`config.mk`:
```
export PLATFORM = ihp-sg13g2
export DESIGN_NAME = turtle_io_responder
export DESIGN_NICKNAME = d
export VERILOG_FILES = /design/src/rtl/turtle_io_responder.sv
export SDC_FILE = /design/constraint.sdc
export NUM_CORES = 1
export LEC_CHECK = 0
export ABC_AREA = 1
export ABC_CLOCK_PERIOD_IN_PS = 2700
export BUFFER_PORTS_ARGS = -buffer_cell sg13g2_buf_2
export CAP_MARGIN = 20
export CELL_PAD_IN_SITES_DETAIL_PLACEMENT = 2
export CELL_PAD_IN_SITES_GLOBAL_PLACEMENT = 2
export CORE_ASPECT_RATIO = 1.5
export CORE_MARGIN = 35
export CORE_UTILIZATION = 35
export DETAILED_ROUTE_END_ITERATION = 8
export PLACE_DENSITY = 0.78
export SYNTH_ARGS = -nofsm -noshare
export SYNTH_HDL_FRONTEND = slang
export SYNTH_SLANG_ARGS = --single-unit
```
`constraint.sdc`:
```
create_clock -name clk -period 2.7 [get_ports clk]
set_clock_uncertainty 0.05 [all_clocks]
set_input_delay 0.135 -clock clk [delete_from_list [all_inputs] [get_ports clk]]
set_output_delay 0.135 -clock clk [all_outputs]
set_load 0.02 [all_outputs]
```
`src/rtl/turtle_io_responder.sv`:
```
// Memory-mapped I/O block: GPIO, synchronized GPIO input, UART transmitter with TX FIFO.
// Define TURTLE_IO_TIMER_EN to add the 16-bit free-running timer at offsets 0x5/0x6.
module turtle_io_responder #(
    parameter int                  D_ADDR_W       = 12,
    parameter logic [D_ADDR_W-1:0] IO_BASE        = 12'hF00,
    parameter int                  FIFO_DEPTH     = 4,
    parameter logic [7:0]          BAUD_DIV_RESET = 8'd103
) (
    input  logic                clk,
    input  logic                reset,
    input  logic [D_ADDR_W-1:0] data_addr,
    input  logic                write_enable,
    input  logic [7:0]          write_data,
    output logic [7:0]          read_data,
    output logic                int_mem_select,
    output logic [7:0]          gpio_out,
    input  logic [7:0]          gpio_in,
    output logic                uart_tx
);

    localparam int PTR_W = (FIFO_DEPTH > 1) ? $clog2(FIFO_DEPTH) : 1;
    localparam int CNT_W = $clog2(FIFO_DEPTH) + 1;

    localparam logic [3:0] OFF_GPIO_OUT = 4'h0;
    localparam logic [3:0] OFF_GPIO_IN  = 4'h1;
    localparam logic [3:0] OFF_STATUS   = 4'h3;
    localparam logic [3:0] OFF_UART_TX  = 4'h2;
    localparam logic [3:0] OFF_BAUD_DIV = 4'h4;
`ifdef TURTLE_IO_TIMER_EN
    localparam logic [3:0] OFF_TIMER_LO = 4'h5;
    localparam logic [3:0] OFF_TIMER_HI = 4'h6;
`endif

    typedef enum logic [1:0] {
        IDLE  = 2'd0,
        START = 2'd1,
        DATA  = 2'd2,
        STOP  = 2'd3
    } tx_state_t;

    tx_state_t        tx_state, tx_state_next;
    logic [3:0]       offset;
    logic             io_wr;
    logic [7:0]       gpio_sync1, gpio_sync2;
    logic [7:0]       baud_div;
    logic             overflow;
    logic [7:0]       fifo_mem [FIFO_DEPTH];
    logic [PTR_W-1:0] wr_ptr, rd_ptr;
    logic [CNT_W-1:0] count;
    logic             fifo_full, fifo_empty;
    logic             push_req, push_ok, pop;
    logic [7:0]       baud_cnt;
    logic [2:0]       bit_idx;
    logic [7:0]       shift_reg;
    logic             bit_end;
    logic             tx_busy;
    logic [7:0]       status;

    assign int_mem_select = (data_addr[D_ADDR_W-1:4] != IO_BASE[D_ADDR_W-1:4]);
    assign offset         = data_addr[3:0];
    assign io_wr          = write_enable && !int_mem_select;

    assign fifo_full  = (count == CNT_W'(FIFO_DEPTH));
    assign fifo_empty = (count == '0);
    assign push_req   = io_wr && (offset == OFF_UART_TX);
    // A full FIFO still takes the byte when the transmitter frees a slot this same cycle.
    assign push_ok    = push_req && (!fifo_full || pop);

    assign bit_end = (baud_cnt == 8'd0);
    assign tx_busy = (tx_state != IDLE);
    assign status  = {overflow, 4'(count), fifo_empty, fifo_full, tx_busy};

    always_ff @(posedge clk) begin
        if (reset) begin
            gpio_out   <= 8'h00;
            baud_div   <= BAUD_DIV_RESET;
            overflow   <= 1'b0;
            gpio_sync1 <= 8'h00;
            gpio_sync2 <= 8'h00;
        end else begin
            gpio_sync1 <= gpio_in;
            gpio_sync2 <= gpio_sync1;
            if (io_wr && offset == OFF_GPIO_OUT) gpio_out <= write_data;
            if (io_wr && offset == OFF_BAUD_DIV) baud_div <= write_data;
            if (push_req && !push_ok) overflow <= 1'b1;
            else if (io_wr && offset == OFF_STATUS && write_data[7]) overflow <= 1'b0;
        end
    end

    always_ff @(posedge clk) begin
        if (push_ok) fifo_mem[wr_ptr] <= write_data;
    end

    always_ff @(posedge clk) begin
        if (reset) begin
            wr_ptr <= '0;
            rd_ptr <= '0;
            count  <= '0;
        end else begin
            if (push_ok) wr_ptr <= wr_ptr + PTR_W'(1);
            if (pop)     rd_ptr <= rd_ptr + PTR_W'(1);
            case ({push_ok, pop})
                2'b10:   count <= count + CNT_W'(1);
                2'b01:   count <= count - CNT_W'(1);
                default: count <= count;
            endcase
        end
    end

    always_ff @(posedge clk) begin
        if (reset) tx_state <= IDLE;
        else       tx_state <= tx_state_next;
    end

    always_comb begin
        tx_state_next = tx_state;
        pop           = 1'b0;
        case (tx_state)
            IDLE: begin
                if (!fifo_empty) begin
                    pop           = 1'b1;
                    tx_state_next = START;
                end
            end
            START: if (bit_end) tx_state_next = DATA;
            DATA:  if (bit_end && bit_idx == 3'd7) tx_state_next = STOP;
            STOP: begin
                if (bit_end) begin
                    if (!fifo_empty) begin
                        pop           = 1'b1;
                        tx_state_next = START;
                    end else begin
                        tx_state_next = IDLE;
                    end
                end
            end
            default: tx_state_next = IDLE;
        endcase
    end

    // baud_cnt is reloaded from baud_div at every bit start, so a divider write lands on the next bit.
    always_ff @(posedge clk) begin
        if (reset) begin
            baud_cnt  <= 8'd0;
            bit_idx   <= 3'd0;
            shift_reg <= 8'hFF;
        end else if (pop) begin
            shift_reg <= fifo_mem[rd_ptr];
            baud_cnt  <= baud_div;
            bit_idx   <= 3'd0;
        end else if (tx_state != IDLE) begin
            if (bit_end) begin
                baud_cnt <= baud_div;
                if (tx_state == DATA) begin
                    shift_reg <= shift_reg >> 1;
                    bit_idx   <= bit_idx + 3'd1;
                end
            end else begin
                baud_cnt <= baud_cnt - 8'd1;
            end
        end
    end

    always_comb begin
        uart_tx = 1'b1;
        case (tx_state)
            START:   uart_tx = 1'b0;
            DATA:    uart_tx = shift_reg[0];
            default: uart_tx = 1'b1;
        endcase
    end

`ifdef TURTLE_IO_TIMER_EN
    logic [15:0] timer;
    logic [7:0]  timer_shadow;
    logic        timer_wr;

    assign timer_wr = io_wr && (offset == OFF_TIMER_LO || offset == OFF_TIMER_HI);

    // Addressing TIMER_LO captures the high byte so a following TIMER_HI read is coherent.
    always_ff @(posedge clk) begin
        if (reset || timer_wr) begin
            timer        <= 16'h0000;
            timer_shadow <= 8'h00;
        end else begin
            timer <= timer + 16'd1;
            if (!int_mem_select && offset == OFF_TIMER_LO) timer_shadow <= timer[15:8];
        end
    end
`endif

    always_comb begin
        read_data = 8'h00;
        if (!int_mem_select) begin
            case (offset)
                OFF_GPIO_OUT: read_data = gpio_out;
                OFF_GPIO_IN:  read_data = gpio_sync2;
                OFF_STATUS:   read_data = status;
                OFF_BAUD_DIV: read_data = baud_div;
`ifdef TURTLE_IO_TIMER_EN
                OFF_TIMER_LO: read_data = timer[7:0];
                OFF_TIMER_HI: read_data = timer_shadow;
`endif
                default:      read_data = 8'h00;
            endcase
        end
    end

endmodule
```
==> results.cfg, run 1 <==
[status]
status = finished with violations
violations = fanout limit

[timing]
slew_viol_final = 0
drv_fanout = 1
worst_slew_pin_slew_ps = 599
fin_tns_setup_ps = 0
min_period_over_period_pct = 77.3
hold_viol_final = 0
fmax_mhz = 479
fin_hold_ws_ps = 25.1
rsz0062_at_grt = no
setup_viol_count_final = 0
finalCriticalPeriod_ps = 2090
max-slew-margin-rel_pct = 76.1

[pwr]
swShare_pct = 23.7
seqPwrFrac_pct = 50.7
pwr-share-comb_pct = 18.2
power_density_nw_per_um2 = 405
cellLeakagePower_nw = 835
clkPwrFrac_pct = 31.1
power.total_mw = 4.21
p_int_mw = 3.21
ir_drop_mv = 10.3
netSwitchingPower_mw = 0.997

[clock_network]
cts.sink_count = 95
postCtsSetupRepairBufs = 0
path_clk_slew_ps = 30
cts-root-buf = buf_8
cts_made_buffers = 17
cts-resized-gates = 0
cts_buffer_depth = 2
clock_latency_ps = 300
htreeDepth = 4
cts_tree = done

[floorplan]
die_h_um = 259
rows = 49
io_pins = 49
initial_core_util_pct = 35.8
fp.dieW_um = 196
coreArea_um2 = 23200
n_tap_cell = 0
fp.dieArea_um2 = 50600

[placed_design]
routabilityCongestion = 0.510
place_area_um2 = 9390
dp.cells = 668
hpwl_mm = 15.9
io_buffers = 48

[route]
metal4_length_um = 283
drtIter0Drc = 215
drc = 0
wl_metal3_mm = 7.33
avgRoutedWirePerCell_um = 28.5
routed_wl_mm = 20.0
vias = 3944
drtPass1Iterations = 4
wl_metal2_mm = 12.4
ant_nets = 0
viasPerCell = 5.63

[yosys]
synth_cell_type_count = 28
ys_ff_latch = 95
yosys_warnings = 1
synthFlopType = dfrbpq_1
synth_top_area_cell = dfrbpq_1
avgSynthCellArea_um2 = 15.9
synthTopCellsByArea = dfrbpq_1 (56%), o21ai_1 (6.9%), a21oi_1 (6.3%)
synth_seq_area_share_pct = 56.1
netlist_instances = 523
synth_area_um2 = 8300
synth_top_area_share_pct = 56.1

[worst_setup_path]
crit_fanout = 8
r2r_start = baud_cnt[0]
critPathRequiredTime_ps = 2820
crit_type = reg2reg
timing.rr.end = fifo_mem[0][2]
worst_setup_path_end_kind = register
worst-r2r-setup-slack_ps = 610
reg2reg_depth = 12
cp-start-kind = register
arrival_ps = 2200

[min_path]
hold_path_class = in2reg
min-delay-start = write_data[5]
whs_path_depth = 3
hold_path_end = fifo_mem[2][5]

[finish]
multiInputGateArea_um2 = 3080
drive_above_1_share_pct = 10.4
areaGrowthSynthToFinish_pct = 25.2
top_register = fifo_mem
layout_common_cells = dfrbpq_1 (95), tiehi (95), nand2_1 (69)
final_nets = 733
n_antenna_cell = 0
fill_cells = 1537
regArea_um2 = 4650
final_cells = 701
fin_area_um2 = 10400
largest_reg_flops = 32

[global_routing]
grt_use_total_pct = 5.44
antenna_found_initial = 0
grt_pass1_vias = 4365
grt_max_degree = 17
grt_pass1_wl_mm = 31.1
grt_overflow = 0

[run]
drv_cap = 0
synthesized netlist by cell type (2+ instances only):
cell type	count
buf_4	4
buf_2	2
nand4_1	3
xnor2_1	4
a22oi_1	25
nand2_1	69
nand3_1	23
mux2_1	5
a21oi_1	58
nor3_1	13
buf_1	18
inv_1	59
dfrbpq_1	95
nor2b_1	20
nor3_2	2
and2_1	2
nand2b_1	17
o21ai_1	63
nand2_2	4
nor2_1	29
critical path, cell delays in order (launching register included):
cell      delay, ps
dfrbpq_1        210
nor2_2          110
nand3_1         150
nor3_2          120
nand3_1         160
nand2_1          90
nand3_1         320
nand2_2          80
nand2_2         100
inv_2            70
nand3_1         180
buf_1           190
o21ai_1         120
worst max-delay path by stage:
stage                     end   startpoint  slack (ps)  depth (start not counted)
2_1_floorplan  fifo_mem[2][6]  baud_cnt[0]        1140                         13
3_3_place_gp   fifo_mem[0][4]  baud_cnt[0]         740                         12
3_5_place_dp   fifo_mem[0][0]  baud_cnt[0]         580                         12
4_1_cts        fifo_mem[0][0]  baud_cnt[0]         560                         12
5_1_grt        fifo_mem[0][4]  baud_cnt[0]         310                         12
6_report       fifo_mem[0][2]  baud_cnt[0]         610                         12
metal layers:
metal / vias to the layer above / track usage, % / share of wire, %
Metal3: 43 / 7.20 / 37
Metal5: - / 0 / 0
Metal1: 2076 / - / -
Metal4: 0 / 0.0521 / 1.4
Metal2: 1825 / 15.5 / 62
power by group through the flow:
stage	Sequential (mW)	Clock (mW)	Combinational (mW)
floorplan	2.12	0	0.549
global placement	2.15	0	0.711
detailed placement	2.15	0	0.752
CTS	2.14	1.34	0.776
global route	2.15	1.38	0.873
finish	2.14	1.31	0.767
cells by family (layout without fill, tap and decap cells):
logic type	after synthesis	count (layout)	share of synthesized area, %
AOI/OAI and AO/OA	147	147	16.7
xor gates and xnor gates	5	5	0.874
buffers and inverters	85	169	6.73
DFF	95	95	56.1
muxes	5	5	1.09
other	1	95	0.0874
and+or+nand+nor	185	185	18.5
timing repair:
| action | CTS | global route |
|---|---|---|
| setup endpoints to repair | 0 | 0 |
| hold buffers | 15 | 0 |
| hold endpoints to repair | 17 | 0 |
metrics by stage:
step	worst slack, ps	util, %
final	614	44.8
after global routing	307	44.8
after CTS	556	44.8
after detailed placement	578	40.5
after global placement	739	40.5
after floorplan	1140	-
cell type report:
cell class	count	area share, %
clock buffers	17	7.21
clock inverters	1	0.0524
inverters	60	3.16
multi-input cells	342	29.7
flip-flops and latches	95	44.8
tie cells	95	6.63
repair buffers	91	8.50
Power figures use the tool's default switching activity.
==> run 2, diff against run 1 <==
--- a/config.mk
+++ b/config.mk
@@ -6,7 +6,7 @@
 export NUM_CORES = 1
 export LEC_CHECK = 0
 export ABC_AREA = 1
-export ABC_CLOCK_PERIOD_IN_PS = 2700
+export ABC_CLOCK_PERIOD_IN_PS = 1850
 export BUFFER_PORTS_ARGS = -buffer_cell sg13g2_buf_2
 export CAP_MARGIN = 20
 export CELL_PAD_IN_SITES_DETAIL_PLACEMENT = 2
@@ -15,7 +15,7 @@
 export CORE_MARGIN = 35
 export CORE_UTILIZATION = 35
 export DETAILED_ROUTE_END_ITERATION = 8
-export PLACE_DENSITY = 0.78
+export PLACE_DENSITY = 0.81
 export SYNTH_ARGS = -nofsm -noshare
 export SYNTH_HDL_FRONTEND = slang
 export SYNTH_SLANG_ARGS = --single-unit
==> constraint.sdc (replaced) <==
create_clock -name clk -period 1.85 [get_ports clk]
set_clock_uncertainty 0.05 [all_clocks]
set_input_delay 0.0925 -clock clk [delete_from_list [all_inputs] [get_ports clk]]
set_output_delay 0.0925 -clock clk [all_outputs]
set_load 0.02 [all_outputs]
==> results.cfg, run 2 (synthesis results as in run 1) <==
[placed_design]
io_buffers = 48
hpwl_mm = 16.3
place_ws_ps = 74.3
routabilityCongestion = 0.511
dp.cells = 672

[timing]
fmax_mhz = 543
max-slew-margin-rel_pct = 77.4
finalCriticalPeriod_ps = 1840
setup_viol_count_final = 0
fin_ws_ps = 10.0
slew_viol_final = 0
fin_tns_setup_ps = 0
hold_viol_final = 0
drv_fanout = 1
min_period_over_period_pct = 99.5
worst_slew_pin_slew_ps = 567
rsz0062_at_grt = yes

[worst_setup_path]
critPathRequiredTime_ps = 1930
critPathSlowestCell = dfrbpq_1
arrival_ps = 1920
cpMostUsedCell = nand3_1
worst_setup_path_end_kind = register
crit_fanout = 8
slowest_delay_ps = 210
cp-start-kind = register
cpLargestDelayFamily = simple AND/OR/NAND/NOR gates
crit_chain = nor2_2 > nand3_1 > nor3_2 > nand3_1 > nand2_1 > nand3_1 > nand2_2 > nand2_2 > nor3_2 > buf_4 > nand2_1 > o21ai_1
cp_num_buf_inv = 1
crit_type = reg2reg

[global_routing]
grt_pass1_wl_mm = 32.9
antenna_found_initial = 0
grt_overflow = 0
grt_pass1_vias = 4360
grt_max_degree = 17
grt_use_total_pct = 5.85

[clock_network]
cts_buffer_depth = 2
path_clk_slew_ps = 30
cts.sink_count = 95
cts_made_buffers = 17
cts-root-buf = buf_8
cts_tree = done
clock_latency_ps = 310
htreeDepth = 4

[finish]
top_register = fifo_mem
fin_util_pct = 45.4
n_antenna_cell = 0
largest_reg_flops = 32
final_nets = 744
areaGrowthSynthToFinish_pct = 26.9
drive_above_1_share_pct = 12.1
layout_common_cells = dfrbpq_1 (95), tiehi (95), nand2_1 (67)
final_cells = 712

[floorplan]
n_tap_cell = 0
die_h_um = 259
fp.dieArea_um2 = 50600
fp.dieW_um = 196
initial_core_util_pct = 35.8
io_pins = 49
rows = 49
coreArea_um2 = 23200

[route]
ant_nets = 0
drtPass1Iterations = 4
viasPerCell = 5.91
routed_wl_mm = 22.0
drc = 0
vias = 4208
avgRoutedWirePerCell_um = 30.9
drtIter0Drc = 210

[run]
drv_cap = 0

[pwr]
power.total_mw = 6.31
power_density_nw_per_um2 = 599
ir_drop_mv = 10.1
cellLeakagePower_nw = 829

[min_path]
hold_path_class = in2reg

[status]
violations = fanout limit
status = finished with violations
[run 2: cell types whose count changed in the layout (fill, tap and decap cells not counted), sizes merged]
cell,delta
buf,+9
dlygate4sd3,+2
[run 2: timing repair]
item                                    4_1_cts  5_1_grt
endpoints found under the setup margin        0       46
hold buffers                                 17        0
setup buffers                                 0        5
resized for setup                             0       14
endpoints found under the hold margin        34        0
[run 2: metal layers]
metal	wire, um	track usage [%]	vias to the layer above
Metal5	12	0	-
Metal4	505	0.191	2
Metal3	7520	7.13	69
Metal2	14000	17.3	2026
Metal1	-	-	2111
[run 2: final timing paths]
kind              slack (ps)  depth (start not counted)          start             end
hold reg to reg          210                          1  gpio_sync1[7]   gpio_sync2[7]
hold / removal           110                          4   write_enable        overflow
setup / recovery          10                         12    baud_cnt[0]  fifo_mem[2][5]
setup reg to reg          10                         12    baud_cnt[0]  fifo_mem[2][5]
[run 2: through the flow]
| step | area [um2] | hold WS, ps |
|---|---|---|
| 2_1_floorplan | 8980 | 133 |
| 3_3_place_gp | 9420 | 200 |
| 3_5_place_dp | 9420 | 200 |
| 4_1_cts | 10500 | 85.3 |
| 5_1_grt | 10500 | 89.5 |
| 6_report | 10500 | 111 |
[run 2: power breakdown]
part	internal (mW)	switching [mW]
clock	1.30	0.643
sequential	3.01	0.116
combinational	0.439	0.797
[run 2: final cells by class]
cell class / instances / area (um2)
Clock inverter: 1 / 5.44
Multi-Input combinational cell: 342 / 3100
Fill cell: 1535 / 12700
Inverter: 60 / 330
Clock buffer: 17 / 749
Tie cell: 95 / 689
Timing Repair Buffer: 102 / 1010
Sequential cell: 95 / 4650
[run 2: worst reg2reg max path, stage delays in order (launching register included)]
cell      delay, ps
dfrbpq_1        210
nor2_2          120
nand3_1         190
nor3_2          140
nand3_1         130
nand2_1          80
nand3_1         110
nand2_2          50
nand2_2         100
nor3_2          120
buf_4           160
nand2_1          80
o21ai_1         120
